`src/rtl/rns_cmp_arbiter.sv`:
```
// rns_cmp_arbiter
// Round-robin arbiter and sequencer that shares a single (9,8,7) RNS magnitude
// comparator among NUM_REQ requesters. One operand pair is accepted per
// transaction; the tagged less/equal/greater result and a range-error flag are
// returned two cycles later and held until the consumer accepts them.
//
// Ports:
//   clk_in         - clock, rising edge active
//   rst_n_in       - asynchronous active-low reset
//   req_valid_in   - per-requester operand-valid
//   req_ready_out  - one-hot grant (combinational, IDLE only)
//   a1_in/b1_in    - X/Y residues mod 9, 4 bits per requester
//   a2_in/b2_in    - X/Y residues mod 8, 3 bits per requester
//   a3_in/b3_in    - X/Y residues mod 7, 3 bits per requester
//   rsp_valid_out  - result available
//   rsp_ready_in   - consumer accepts result
//   rsp_id_out     - index of the requester owning the result
//   rsp_le_out/rsp_eq_out/rsp_gr_out - X<Y, X==Y, X>Y
//   rsp_err_out    - some residue of the pair is out of range
module rns_cmp_arbiter #(
    parameter int NUM_REQ = 4,
    parameter int ID_W    = $clog2(NUM_REQ)
) (
    input  logic                 clk_in,
    input  logic                 rst_n_in,
    input  logic [NUM_REQ-1:0]   req_valid_in,
    output logic [NUM_REQ-1:0]   req_ready_out,
    input  logic [4*NUM_REQ-1:0] a1_in,
    input  logic [3*NUM_REQ-1:0] a2_in,
    input  logic [3*NUM_REQ-1:0] a3_in,
    input  logic [4*NUM_REQ-1:0] b1_in,
    input  logic [3*NUM_REQ-1:0] b2_in,
    input  logic [3*NUM_REQ-1:0] b3_in,
    output logic                 rsp_valid_out,
    input  logic                 rsp_ready_in,
    output logic [ID_W-1:0]      rsp_id_out,
    output logic                 rsp_le_out,
    output logic                 rsp_eq_out,
    output logic                 rsp_gr_out,
    output logic                 rsp_err_out
);

    typedef enum logic [1:0] {
        ST_IDLE = 2'd0,
        ST_CMP  = 2'd1,
        ST_RESP = 2'd2
    } state_t;

    // CRT reconstruction for moduli (9,8,7), M = 504:
    // X = (280*r9 + 441*r8 + 288*r7) mod 504.
    function automatic logic [9:0] rns_to_bin(input logic [3:0] r9,
                                              input logic [2:0] r8,
                                              input logic [2:0] r7);
        logic [13:0] acc;
        acc = 14'd280 * {10'd0, r9} + 14'd441 * {11'd0, r8} + 14'd288 * {11'd0, r7};
        return 10'(acc % 14'd504);
    endfunction

    // Magnitude comparator, result packed as {lt, eq, gt}.
    function automatic logic [2:0] compare_9_8_7(input logic [3:0] x1,
                                                 input logic [2:0] x2,
                                                 input logic [2:0] x3,
                                                 input logic [3:0] y1,
                                                 input logic [2:0] y2,
                                                 input logic [2:0] y3);
        logic [9:0] xv;
        logic [9:0] yv;
        xv = rns_to_bin(x1, x2, x3);
        yv = rns_to_bin(y1, y2, y3);
        if (xv < yv) begin
            return 3'b100;
        end else if (xv == yv) begin
            return 3'b010;
        end else begin
            return 3'b001;
        end
    endfunction

    // Mod-9 residue must be <= 8, mod-7 residue must be <= 6; mod-8 always legal.
    function automatic logic range_err(input logic [3:0] x1, input logic [3:0] y1,
                                       input logic [2:0] x3, input logic [2:0] y3);
        return (x1 > 4'd8) | (y1 > 4'd8) | (x3 == 3'd7) | (y3 == 3'd7);
    endfunction

    state_t              state_r;
    logic [ID_W-1:0]     ptr_r;
    logic [ID_W-1:0]     tag_r;
    logic [3:0]          op_a1_r;
    logic [2:0]          op_a2_r;
    logic [2:0]          op_a3_r;
    logic [3:0]          op_b1_r;
    logic [2:0]          op_b2_r;
    logic [2:0]          op_b3_r;

    logic                found_s;
    logic [ID_W-1:0]     cand_s;
    logic [ID_W-1:0]     win_s;
    logic [NUM_REQ-1:0]  grant_s;
    logic                xfer_s;
    logic [ID_W-1:0]     ptr_next_s;
    logic [3:0]          sel_a1_s;
    logic [2:0]          sel_a2_s;
    logic [2:0]          sel_a3_s;
    logic [3:0]          sel_b1_s;
    logic [2:0]          sel_b2_s;
    logic [2:0]          sel_b3_s;
    logic [2:0]          cmp_s;
    logic                err_s;

    // Rotating priority search: first valid requester at or after ptr, with wrap.
    always_comb begin
        found_s = 1'b0;
        cand_s  = '0;
        win_s   = '0;
        for (int k = 0; k < NUM_REQ; k++) begin
            cand_s  = ID_W'((int'(ptr_r) + k) % NUM_REQ);
            win_s   = (!found_s && req_valid_in[cand_s]) ? cand_s : win_s;
            found_s = found_s | req_valid_in[cand_s];
        end
        if ((state_r == ST_IDLE) && found_s) begin
            grant_s = {{(NUM_REQ-1){1'b0}}, 1'b1} << win_s;
        end else begin
            grant_s = '0;
        end
    end

    // One-hot OR-mux of the granted requester's operand slices.
    always_comb begin
        sel_a1_s = 4'd0;
        sel_a2_s = 3'd0;
        sel_a3_s = 3'd0;
        sel_b1_s = 4'd0;
        sel_b2_s = 3'd0;
        sel_b3_s = 3'd0;
        for (int k = 0; k < NUM_REQ; k++) begin
            sel_a1_s = sel_a1_s | (a1_in[4*k +: 4] & {4{grant_s[k]}});
            sel_a2_s = sel_a2_s | (a2_in[3*k +: 3] & {3{grant_s[k]}});
            sel_a3_s = sel_a3_s | (a3_in[3*k +: 3] & {3{grant_s[k]}});
            sel_b1_s = sel_b1_s | (b1_in[4*k +: 4] & {4{grant_s[k]}});
            sel_b2_s = sel_b2_s | (b2_in[3*k +: 3] & {3{grant_s[k]}});
            sel_b3_s = sel_b3_s | (b3_in[3*k +: 3] & {3{grant_s[k]}});
        end
    end

    assign req_ready_out = grant_s;
    assign xfer_s        = |(req_valid_in & grant_s);
    assign ptr_next_s    = (win_s == ID_W'(NUM_REQ - 1)) ? {ID_W{1'b0}} : (win_s + ID_W'(1));
    assign cmp_s         = compare_9_8_7(op_a1_r, op_a2_r, op_a3_r, op_b1_r, op_b2_r, op_b3_r);
    assign err_s         = range_err(op_a1_r, op_b1_r, op_a3_r, op_b3_r);

    // Sequencer FSM: accept in IDLE, evaluate in CMP, hold result in RESP.
    always_ff @(posedge clk_in or negedge rst_n_in) begin
        if (!rst_n_in) begin
            state_r       <= ST_IDLE;
            ptr_r         <= '0;
            tag_r         <= '0;
            op_a1_r       <= 4'd0;
            op_a2_r       <= 3'd0;
            op_a3_r       <= 3'd0;
            op_b1_r       <= 4'd0;
            op_b2_r       <= 3'd0;
            op_b3_r       <= 3'd0;
            rsp_valid_out <= 1'b0;
            rsp_id_out    <= '0;
            rsp_le_out    <= 1'b0;
            rsp_eq_out    <= 1'b0;
            rsp_gr_out    <= 1'b0;
            rsp_err_out   <= 1'b0;
        end else begin
            case (state_r)
                ST_IDLE: begin
                    if (xfer_s) begin
                        op_a1_r <= sel_a1_s;
                        op_a2_r <= sel_a2_s;
                        op_a3_r <= sel_a3_s;
                        op_b1_r <= sel_b1_s;
                        op_b2_r <= sel_b2_s;
                        op_b3_r <= sel_b3_s;
                        tag_r   <= win_s;
                        ptr_r   <= ptr_next_s;
                        state_r <= ST_CMP;
                    end else begin
                        state_r <= ST_IDLE;
                    end
                end
                ST_CMP: begin
                    rsp_id_out    <= tag_r;
                    rsp_err_out   <= err_s;
                    // An out-of-range pair has no meaningful ordering.
                    {rsp_le_out, rsp_eq_out, rsp_gr_out} <= err_s ? 3'b000 : cmp_s;
                    rsp_valid_out <= 1'b1;
                    state_r       <= ST_RESP;
                end
                ST_RESP: begin
                    if (rsp_ready_in) begin
                        rsp_valid_out <= 1'b0;
                        state_r       <= ST_IDLE;
                    end else begin
                        state_r       <= ST_RESP;
                    end
                end
                default: begin
                    rsp_valid_out <= 1'b0;
                    state_r       <= ST_IDLE;
                end
            endcase
        end
    end

endmodule

```
`config.mk`:
```
export PLATFORM = ihp-sg13g2
export DESIGN_NAME = rns_cmp_arbiter
export DESIGN_NICKNAME = d
export VERILOG_FILES = /design/src/rtl/rns_cmp_arbiter.sv
export SDC_FILE = /design/constraint.sdc
export NUM_CORES = 1
export LEC_CHECK = 0
export BUFFER_PORTS_ARGS = -buffer_cell sg13g2_buf_2
export CAP_MARGIN = 20
export CORE_UTILIZATION = 25
export DETAILED_ROUTE_END_ITERATION = 16
export PLACE_DENSITY = 0.35
export SYNTH_ARGS = -nofsm -noshare
export SYNTH_HDL_FRONTEND = slang
export SYNTH_SLANG_ARGS = --single-unit
export TNS_END_PERCENT = 50
```
`constraint.sdc`:
```
create_clock -name clk_in -period 6.84 [get_ports clk_in]
set_input_delay 0 -clock clk_in [delete_from_list [all_inputs] [get_ports clk_in]]
set_output_delay 0 -clock clk_in [all_outputs]
set_load 0.01 [all_outputs]
```
==> reports/results.ini, run 1 <==
[critical_path]
reg2reg_from = op_a1_r[2]
cp_num_buf_inv = 3
path_common_cell = a221oi_1
critical-path-max-stage-delay_ns = 0.47
crit_required_ns = 6.89
cp.arrival_ns = 5.37
r2r-end = rsp_gr_out
crit_type = register to register
cp_max_fo = 7
crit_path_end_kind = register
r2r_cells = 26
reg2reg_slack_ns = 1.53
startpoint_type = register
slowest_stage = a221oi_1
crit_family = compound AO/OA/AOI/OAI gates

[drt]
vias = 8729
viasPerCell = 6.93
post_drt_wl_per_cell_um = 30.4
drt-metal2-wl_mm = 18.5
drtIter0Drc = 522
routed_wl_mm = 38.3
metal3_length_mm = 19.0
drtPass1Iterations = 6
drtAntennaViolNets = 0
drc = 0
wl_metal4_um = 829

[clock_network]
cts.repair.resized = 0
cts.sinks = 33
cts.path.max_buffers = 2
insertion_delay_ns = 0.17
cts_setup_buffers = 0
cts-root-buf = buf_8
cts_hold_buf = 0
htreeDepth = 3
cts_tree = built
clk_pin_slew_ns = 0.03
cts_inserted_buffers = 9

[global_routing]
grt_pass1_wl_mm = 59.9
grtUsageTotal_pct = 6.81
grt_use_metal4_pct = 0.0935
grt_antenna_before_repair = 0
use_metal2_pct = 15.2
top_usage_layer = Metal2
grt_max_degree = 9
grt_overflow = 0
grt_pass1_vias = 9231
grt_use_metal3_pct = 12.2

[finish]
finish.utilization_pct = 26.1
fin_nets = 1341
diodes = 0
syn2layout_area_growth_pct = 3.45
drive_above_1_share_pct = 10.8
final_design_area_no_fill_sq_um = 14400
mostFrequentLayoutCell = o21ai_1
final_cell_mix = o21ai_1 (116), nand2_1 (115), nor2_1 (101)

[floorplanning]
initial_core_util_pct = 25.2
ios = 98
die_x_um = 271
core_area_sq_um = 55200
die_area_sq_um = 73500
die_h_um = 271
tapCellCount = 0
num_rows = 62

[logic_synthesis]
yosysSeqAreaShare_pct = 11.6
synthCells = 1188
synth_top_area_cell = dfrbpq_1
synthTopCellsByArea = dfrbpq_1 (12%), o21ai_1 (7.5%), xnor2_1 (6.0%)
synth_top_area_share_pct = 11.6
yosysUniqueCellTypes = 41
netlist_area_sq_um = 13900
synth.ff_latch_count = 33
avgSynthCellArea_sq_um = 11.7
synth_top_flop_cell = dfrbpq_1
ys_warn_count = 1
syn-num-nets = 1275

[sta]
slew_violations = 0
timing.fmax_ghz = 0.188
final-setup-viol-count = 0
fin_crit_ns = 5.31
fanout_violations = 0
finalHoldViolations = 0
fin_setup_tns_ns = 0
hold_ws_ns = 0.0443
max-slew-margin-rel_pct = 77.1
rsz0062_at_grt = no
finalCritPeriodShare_pct = 77.7
worst_pin_slew_ns = 0.575
finClkSkew_ns = 0.00322

[hold_path]
whs_path_depth = 4
hp-start = rsp_ready_in
whs_endpoint = rsp_valid_out
hp-class = input pin to register

[placed_design]
placed_area_sq_um = 14200
gp_congestion = 0.604
dp_hpwl_mm = 32.3
portBuffers = 97

[run]
drv_cap = 0

[run_status]
outcome = finished, final reports clean

-- layout make-up --
| type | count | area (sq um) |
|---|---|---|
| clock inverter | 7 | 38.1 |
| inverter | 43 | 238 |
| clock buffer | 9 | 212 |
| timing repair buffer | 169 | 1400 |
| multi-input combinational | 998 | 10900 |
| sequential | 33 | 1620 |
| fill | 3977 | 40800 |
-- worst max-delay path by stage --
| stage | from | end | cells past startpoint |
|---|---|---|---|
| 6_report | op_a1_r[2] | rsp_gr_out | 26 |
| 5_1_grt | op_a1_r[2] | rsp_eq_out | 26 |
| 4_1_cts | op_a1_r[2] | rsp_eq_out | 26 |
| 3_5_place_dp | op_b1_r[0] | rsp_eq_out | 25 |
| 3_3_place_gp | op_b2_r[0] | rsp_gr_out | 24 |
| 2_1_floorplan | op_b1_r[3] | rsp_gr_out | 29 |
-- layer usage --
layer   vias up  share of wire, %
Metal1     4456                 -
Metal2     4121                48
Metal3      148                50
Metal4        4               2.2
Metal5        -             0.021
-- registers in the layout, summed over array words and instances (netlist names), 2 cells and up --
signal / cells
op_b3_r: 3
state_r: 2
op_b1_r: 4
tag_r: 2
op_a2_r: 3
ptr_r: 2
op_a1_r: 4
op_b2_r: 3
op_a3_r: 3
rsp_id_out: 2
-- worst register-to-register path, stage delays in order, from the launching register on --
cell and delay (ns):
dfrbpq_1 0.20, buf_1 0.14, buf_1 0.16, buf_1 0.19
nand3b_1 0.15, nand3_1 0.18, nand3_1 0.09, nand4_1 0.13
a221oi_1 0.38, a21o_1 0.19, a221oi_1 0.14, nor4_2 0.20
nand3_1 0.20, a221oi_1 0.47, o21ai_1 0.22, and3_1 0.18
a221oi_1 0.23, o21ai_1 0.20, o21ai_1 0.26, a221oi_1 0.15
nor4_2 0.25, a221oi_1 0.15, nor4_1 0.19, nand4_1 0.17
nor4_2 0.17, a221oi_1 0.10, nand2b_1 0.09
-- kinds of logic (layout without fill, tap and decap cells) --
family | count (synthesis) | after routing | synth area share (%)
and+or+nand+nor | 544 | 544 | 35.9
muxes | 45 | 45 | 8.73
AOI/OAI and AO/OA | 327 | 327 | 25.1
xor gates and xnor gates | 82 | 82 | 8.54
DFF | 33 | 33 | 11.6
buffers and inverters | 157 | 228 | 10.1
-- synthesized netlist by cell type, types with 31 or more instances --
library cell  instances
dfrbpq_1             33
xnor2_1              58
nand2_1             115
nand2b_1             33
a22oi_1              31
and2_1               39
a21oi_1              78
buf_2                36
buf_1                55
a221oi_1             56
a21o_1               39
nor3_1               44
o21ai_1             116
nand3_1              64
inv_1                41
nor2_1              101
-- stage by stage --
stage                     std cells  setup WS (ns)
after floorplan                1188           2.79
after CTS                      1259           1.59
after global routing           1259          0.980
after global placement         1243           1.50
after detailed placement       1243           1.63
final                          1259           1.53
Power of run 1 is not shown: default switching activity piles up to over one toggle a cycle in this logic, so the estimate is an artifact.
==> inputs of run 2 (changes only) <==
--- a/config.mk
+++ b/config.mk
@@ -5,11 +5,12 @@
 export SDC_FILE = /design/constraint.sdc
 export NUM_CORES = 1
 export LEC_CHECK = 0
+export ABC_AREA = 1
 export BUFFER_PORTS_ARGS = -buffer_cell sg13g2_buf_2
 export CAP_MARGIN = 20
 export CORE_UTILIZATION = 25
 export DETAILED_ROUTE_END_ITERATION = 16
-export PLACE_DENSITY = 0.35
+export PLACE_DENSITY = 0.38
 export SYNTH_ARGS = -nofsm -noshare
 export SYNTH_HDL_FRONTEND = slang
 export SYNTH_SLANG_ARGS = --single-unit
==> constraint.sdc (replaced) <==
create_clock -name clk_in -period 4.3 [get_ports clk_in]
set_input_delay 0 -clock clk_in [delete_from_list [all_inputs] [get_ports clk_in]]
set_output_delay 0 -clock clk_in [all_outputs]
set_load 0.01 [all_outputs]
==> run 2 against run 1 <==
  * The flow now finishes with violations (negative setup slack)
  * Sequential share of layout area is 1.9 points higher
  * Via count is 28% lower
  * Wire length is 36% lower
  * Synthesized cell count is 29% lower
  * Largest cell class unchanged
==> reports/results.ini, run 2 <==
[finish]
drive_above_1_share_pct = 22.5  ; +12 points
diodes = 0  ; unchanged
stdcell_count = 1260  ; +0.079%
fin_nets = 1342  ; +0.075%
multi_input_area_sq_um = 6640  ; -39%
mostFrequentLayoutCell = buf_1
fillers = 2662  ; -33%
largestRegisters = op_a1_r: 4 flops, op_b1_r: 4 flops
syn2layout_area_growth_pct = 32.8
ff_latch_area_sq_um = 1630  ; +1.1%
final_cell_mix = buf_1 (308), nand2_1 (155), buf_2 (113)

[drt]
post_drt_wl_per_cell_um = 19.5  ; -36%
drtPass1Iterations = 4  ; -2
vias = 6269  ; -28%
drc = 0  ; unchanged
viasPerCell = 4.98  ; -28%
drtIter0Drc = 219  ; -58%
drtAntennaViolNets = 0  ; unchanged
routed_wl_mm = 24.6  ; -36%

[hold_path]
whs_path_depth = 3  ; -1
hp-class = input pin to register
hp-start = b3_in[6]

[clock_network]
htreeDepth = 3  ; unchanged
cts_inserted_buffers = 9  ; unchanged
cts.path.max_buffers = 2  ; unchanged
cts-root-buf = buf_8
cts_tree = built
cts_hold_buf = 0  ; unchanged
clk_pin_slew_ns = 0.03  ; about the same
insertion_delay_ns = 0.17  ; about the same
cts.sinks = 33  ; unchanged

[placed_design]
placed_cells = 1220  ; -1.9%
dp_hpwl_mm = 21.5  ; -33%
dp_slack_ns = -0.465  ; -2.10 ns
portBuffers = 97  ; unchanged
gp_congestion = 0.576  ; -4.6%

[logic_synthesis]
yosysSeqAreaShare_pct = 17.2  ; +5.6 points
netlist_top_cells_count = nand2_1 (162), inv_1 (92), nand2_2 (77)
synthTopCellsByArea = dfrbpq_1 (17%), nand2_1 (12%), nand2_2 (8.9%)
synth.ff_latch_count = 33  ; unchanged
synthCells = 846  ; -29%
ys_warn_count = 1  ; unchanged
synth_top_area_share_pct = 17.2  ; +5.6 points
netlist_area_sq_um = 9420  ; -32%
yosysMostFrequentCell = nand2_1
synth_top_area_cell = dfrbpq_1
avgSynthCellArea_sq_um = 11.1  ; -5.1%
synth_top_flop_cell = dfrbpq_1
yosysUniqueCellTypes = 35  ; -15%
syn-num-nets = 933  ; -27%

[sta]
worst_pin_slew_ns = 0.572  ; -0.00295 ns
finalHoldViolations = 0  ; unchanged
fanout_violations = 0  ; unchanged
finalCritPeriodShare_pct = 107  ; +29 points
rsz0062_at_grt = yes
max-slew-margin-rel_pct = 77.2  ; +0.12 points
finClkSkew_ns = 0.00396  ; +0.000742 ns
final-setup-viol-count = 3  ; +3
fin_setup_tns_ns = -0.857  ; -0.857 ns
fin_ws_ns = -0.307  ; -1.83 ns
fin_crit_ns = 4.61  ; -0.707 ns
timing.fmax_ghz = 0.217  ; +15%
slew_violations = 0  ; unchanged

[floorplanning]
die_h_um = 229  ; -16%
die_x_um = 229  ; -16%
ios = 98  ; unchanged
tapCellCount = 0  ; unchanged
die_area_sq_um = 52500  ; -29%
initial_core_util_pct = 25.8  ; +0.52 points
core_area_sq_um = 36600  ; -34%
num_rows = 50  ; -19%

[critical_path]
startpoint_type = register
cp_max_fo = 6  ; -1
crit_path_end_kind = register
slowest_stage = dfrbpq_2
crit_type = register to register
crit_start = op_b1_r[1]
r2r_cells = 53  ; +100%
reg2reg_from = op_b1_r[1]
crit_family = simple AND/OR/NAND/NOR gates
cp_num_buf_inv = 4  ; +1
path_common_cell = nand2_2
cp_num_cells = 53  ; +100%
critical-path-max-stage-delay_ns = 0.23  ; -0.24 ns
crit_required_ns = 4.36  ; -2.53 ns
cp.arrival_ns = 4.67  ; -0.70 ns

[run_status]
outcome = complete, but fails checks
failed_checks = negative setup slack

[global_routing]
grt_max_degree = 9  ; unchanged
grt_pass1_wl_mm = 39.2  ; -35%
grt_pass1_vias = 6637  ; -28%
grt_antenna_before_repair = 0  ; unchanged
grtUsageTotal_pct = 6.28  ; -0.52 points
grt_overflow = 0  ; unchanged

[run]
drv_cap = 0  ; unchanged

## run 2: repair_timing
item,in CTS,in global routing
setup buffers,16,8
hold endpoints to repair,0,0
setup endpoints to repair,3,3
pin swaps,18,26
resized for setup,19,14
## run 2: final cells by class
type / count / area share [%]
inverter: 112 / 5.41
sequential: 33 / 13.1
multi-input combinational: 675 / 53.1
clock inverter: 7 / 0.305
clock buffer: 9 / 1.70
timing repair buffer: 424 / 26.4
## run 2: logic make-up after synthesis
kind of cell,count (synthesis),synth area share (%)
and+or+nand+nor,469,43.8
AOI/OAI and AO/OA,139,15.5
buffers and inverters,138,13.1
xor gates and xnor gates,66,10.2
DFF,33,17.2
muxes,1,0.193
## run 2: per-layer routing
layer / vias to the layer above / global-route usage [%] / share of wire (%) / wire length [um]
Metal1: 3583 / - / - / -
Metal2: 2652 / 15.4 / 55 / 13600
Metal3: 34 / 10.3 / 43 / 10700
Metal4: 0 / 0 / 1.3 / 311
Metal5: - / 0 / 0 / 0
## run 2: metrics by stage
stage          hold WS, ns  util [%]  area (sq um)
6_report            0.0217      34.2         12500
5_1_grt             0.0213      34.2         12500
2_1_floorplan       0.0970         -          9420
3_3_place_gp         0.203      32.7         12000
4_1_cts             0.0117      33.9         12400
3_5_place_dp         0.200      32.7         12000
## run 2: worst register-to-register path: cells and delay by family (launching register included)
| family | cells | stage delay, ns |
|---|---|---|
| xor gates and xnor gates | 3 | 0.41 |
| DFF | 1 | 0.23 |
| AOI/OAI and AO/OA | 3 | 0.25 |
| and+or+nand+nor | 43 | 3.24 |
| buffers and inverters | 4 | 0.37 |
## run 2: path summary, 6_finish.rpt
path / slack, ns / end
worst min register to register: 0.30 / rsp_id_out[0]
worst max-delay path: -0.31 / rsp_gr_out
worst min-delay path: 0.02 / op_b3_r[0]
max in group asynchronous: 3.47 / op_a2_r[2]
min in group asynchronous: 0.03 / op_a1_r[3]
worst max register to register: -0.31 / rsp_gr_out
Power of run 2 is left out for the same reason.
==> inputs of run 3 (changes only) <==
--- a/config.mk
+++ b/config.mk
@@ -6,11 +6,12 @@
 export NUM_CORES = 1
 export LEC_CHECK = 0
 export ABC_AREA = 1
-export BUFFER_PORTS_ARGS = -buffer_cell sg13g2_buf_2
 export CAP_MARGIN = 20
 export CORE_UTILIZATION = 25
 export DETAILED_ROUTE_END_ITERATION = 16
-export PLACE_DENSITY = 0.38
+export DONT_BUFFER_PORTS = 1
+export PLACE_DENSITY = 0.33
+export SKIP_LAST_GASP = 1
 export SYNTH_ARGS = -nofsm -noshare
 export SYNTH_HDL_FRONTEND = slang
 export SYNTH_SLANG_ARGS = --single-unit
==> constraint.sdc (replaced) <==
create_clock -name clk_in -period 4.7 [get_ports clk_in]
set_input_delay 0 -clock clk_in [delete_from_list [all_inputs] [get_ports clk_in]]
set_output_delay 0 -clock clk_in [all_outputs]
set_load 0.01 [all_outputs]
==> run 3 against run 2 <==
  * The run now ends clean
  * First-iteration DRC count shrank 15%
  * Largest cell class unchanged
  * Sequential cell count is the same
  * Count of clock-buffer cells in the layout is the same
  * Global-route usage shrank 0.15 points
==> reports/results.ini, run 3 (synthesis gave the netlist of run 2 again) <==
[run_status]
outcome = finished, final reports clean

[drt]
drtPass1Iterations = 4  ; unchanged
drtIter0Drc = 187  ; -15%
viasPerCell = 5.63  ; +13%
routed_wl_mm = 24.3  ; -1.1%
drc = 0  ; unchanged
post_drt_wl_per_cell_um = 23.6  ; +21%
drtAntennaViolNets = 0  ; unchanged
vias = 5790  ; -7.6%

[finish]
largestRegisters = op_a1_r: 4 flops, op_b1_r: 4 flops
drive_above_1_share_pct = 18.1  ; -4.4 points
fillers = 2670  ; +0.30%
fin_nets = 1110  ; -17%
final_design_area_no_fill_sq_um = 10800  ; -13%
mostFrequentLayoutCell = buf_1
syn2layout_area_growth_pct = 15.2
diodes = 0  ; unchanged
final_cell_mix = buf_1 (164), nand2_1 (149), inv_1 (99)

[clock_network]
cts.sinks = 33  ; unchanged
cts_tree = built
clk_pin_slew_ns = 0.03  ; about the same
cts_inserted_buffers = 9  ; unchanged
insertion_delay_ns = 0.18  ; about the same
htreeDepth = 3  ; unchanged
cts-root-buf = buf_8
cts.path.max_buffers = 2  ; unchanged

[sta]
timing.fmax_ghz = 0.215  ; -1.1%
slew_violations = 0  ; unchanged
final-setup-viol-count = 0  ; -3
fin_setup_tns_ns = 0  ; +0.857 ns
finalHoldViolations = 0  ; unchanged
max-slew-margin-rel_pct = 73.8  ; -3.4 points
finClkSkew_ns = 0.00472  ; +0.000758 ns
rsz0062_at_grt = yes
finalCritPeriodShare_pct = 99.1  ; -8.0 points
fanout_violations = 0  ; unchanged
worst_pin_slew_ns = 0.657  ; +0.0854 ns
fin_crit_ns = 4.66  ; +0.0508 ns

[global_routing]
grt_overflow = 0  ; unchanged
grtUsageTotal_pct = 6.14  ; -0.15 points
grt_max_degree = 34  ; +25
grt_antenna_before_repair = 0  ; unchanged
grt_pass1_wl_mm = 37.6  ; -3.9%
grt_pass1_vias = 5791  ; -13%

[floorplanning]
core_area_sq_um = 36600  ; unchanged
die_x_um = 229  ; unchanged
die_area_sq_um = 52500  ; unchanged
ios = 98  ; unchanged
die_h_um = 229  ; unchanged
initial_core_util_pct = 25.8  ; unchanged
num_rows = 50  ; unchanged
tapCellCount = 0  ; unchanged

[critical_path]
slowest_stage = dfrbpq_2
cp.arrival_ns = 4.72  ; +0.05 ns
crit_path_end_kind = register
cp_num_buf_inv = 4  ; unchanged
critical-path-max-stage-delay_ns = 0.21  ; -0.02 ns
crit_type = register to register
path_common_cell = nand2_2
startpoint_type = register
crit_family = simple AND/OR/NAND/NOR gates
crit_required_ns = 4.76  ; +0.40 ns
cp_max_fo = 6  ; unchanged

[hold_path]
hp-class = input pin to register

[placed_design]
placed_area_sq_um = 9770  ; -18%
portBuffers = 0  ; -100%
dp_hpwl_mm = 20.3  ; -5.4%
gp_congestion = 0.585  ; +1.4%

[run]
drv_cap = 0  ; unchanged

-- run 3: final cells by class --
class | instances | area (sq um) | area share (%)
Timing Repair Buffer | 192 | 1600 | 14.8
Clock inverter | 7 | 38.1 | 0.351
Multi-Input combinational cell | 675 | 6680 | 61.6
Inverter | 112 | 675 | 6.22
Sequential cell | 33 | 1640 | 15.1
Clock buffer | 9 | 212 | 1.96
-- run 3: what timing repair did --
action                                  4_1_cts  5_1_grt
setup buffers                                11       29
endpoints found under the setup margin        3        3
resized for setup                            16       27
hold buffers                                 22        0
pin swaps                                     6       38
endpoints found under the hold margin        48        0
-- run 3: worst reg2reg max path, delay by kind of cell (launching register included) --
kind	cells	stage delay, ns
flip-flops	1	0.21
AO/OA/AOI/OAI	2	0.29
buffers and inverters	4	0.27
XOR/XNOR	5	0.71
AND/OR/NAND/NOR	39	3.06
-- run 3: through the flow --
stage	cells	utilization, %	hold slack [ns]	worst slack (ns)
after floorplan	846	-	0.0970	0.401
after global placement	945	26.7	0.112	-0.142
after detailed placement	945	26.7	0.117	-0.203
after CTS	994	28.7	0.00175	0.00964
after global routing	1028	29.7	0.00528	-0.482
final	1028	29.7	0.00961	0.0425
-- run 3: per-layer routing --
metal | up-vias | wire length [um] | track usage [%]
Metal1 | 3121 | - | -
Metal2 | 2604 | 13600 | 15.4
Metal3 | 65 | 10400 | 9.73
Metal4 | 0 | 257 | 0
Metal5 | - | 0 | 0
-- run 3: path summary, 6_finish.rpt --
kind	from	to	slack (ns)	cells after the start
min	b2_in[10]	op_b2_r[1]	0.01	2
max in group asynchronous	rst_n_in	rsp_id_out[0]	3.50	4
min reg2reg	tag_r[0]	rsp_id_out[0]	0.31	2
min in group asynchronous	rst_n_in	state_r[1]	0.61	2
max	op_a1_r[0]	rsp_gr_out	0.04	50
max reg2reg	op_a1_r[0]	rsp_gr_out	0.04	50
Power of run 3 is left out for the same reason.
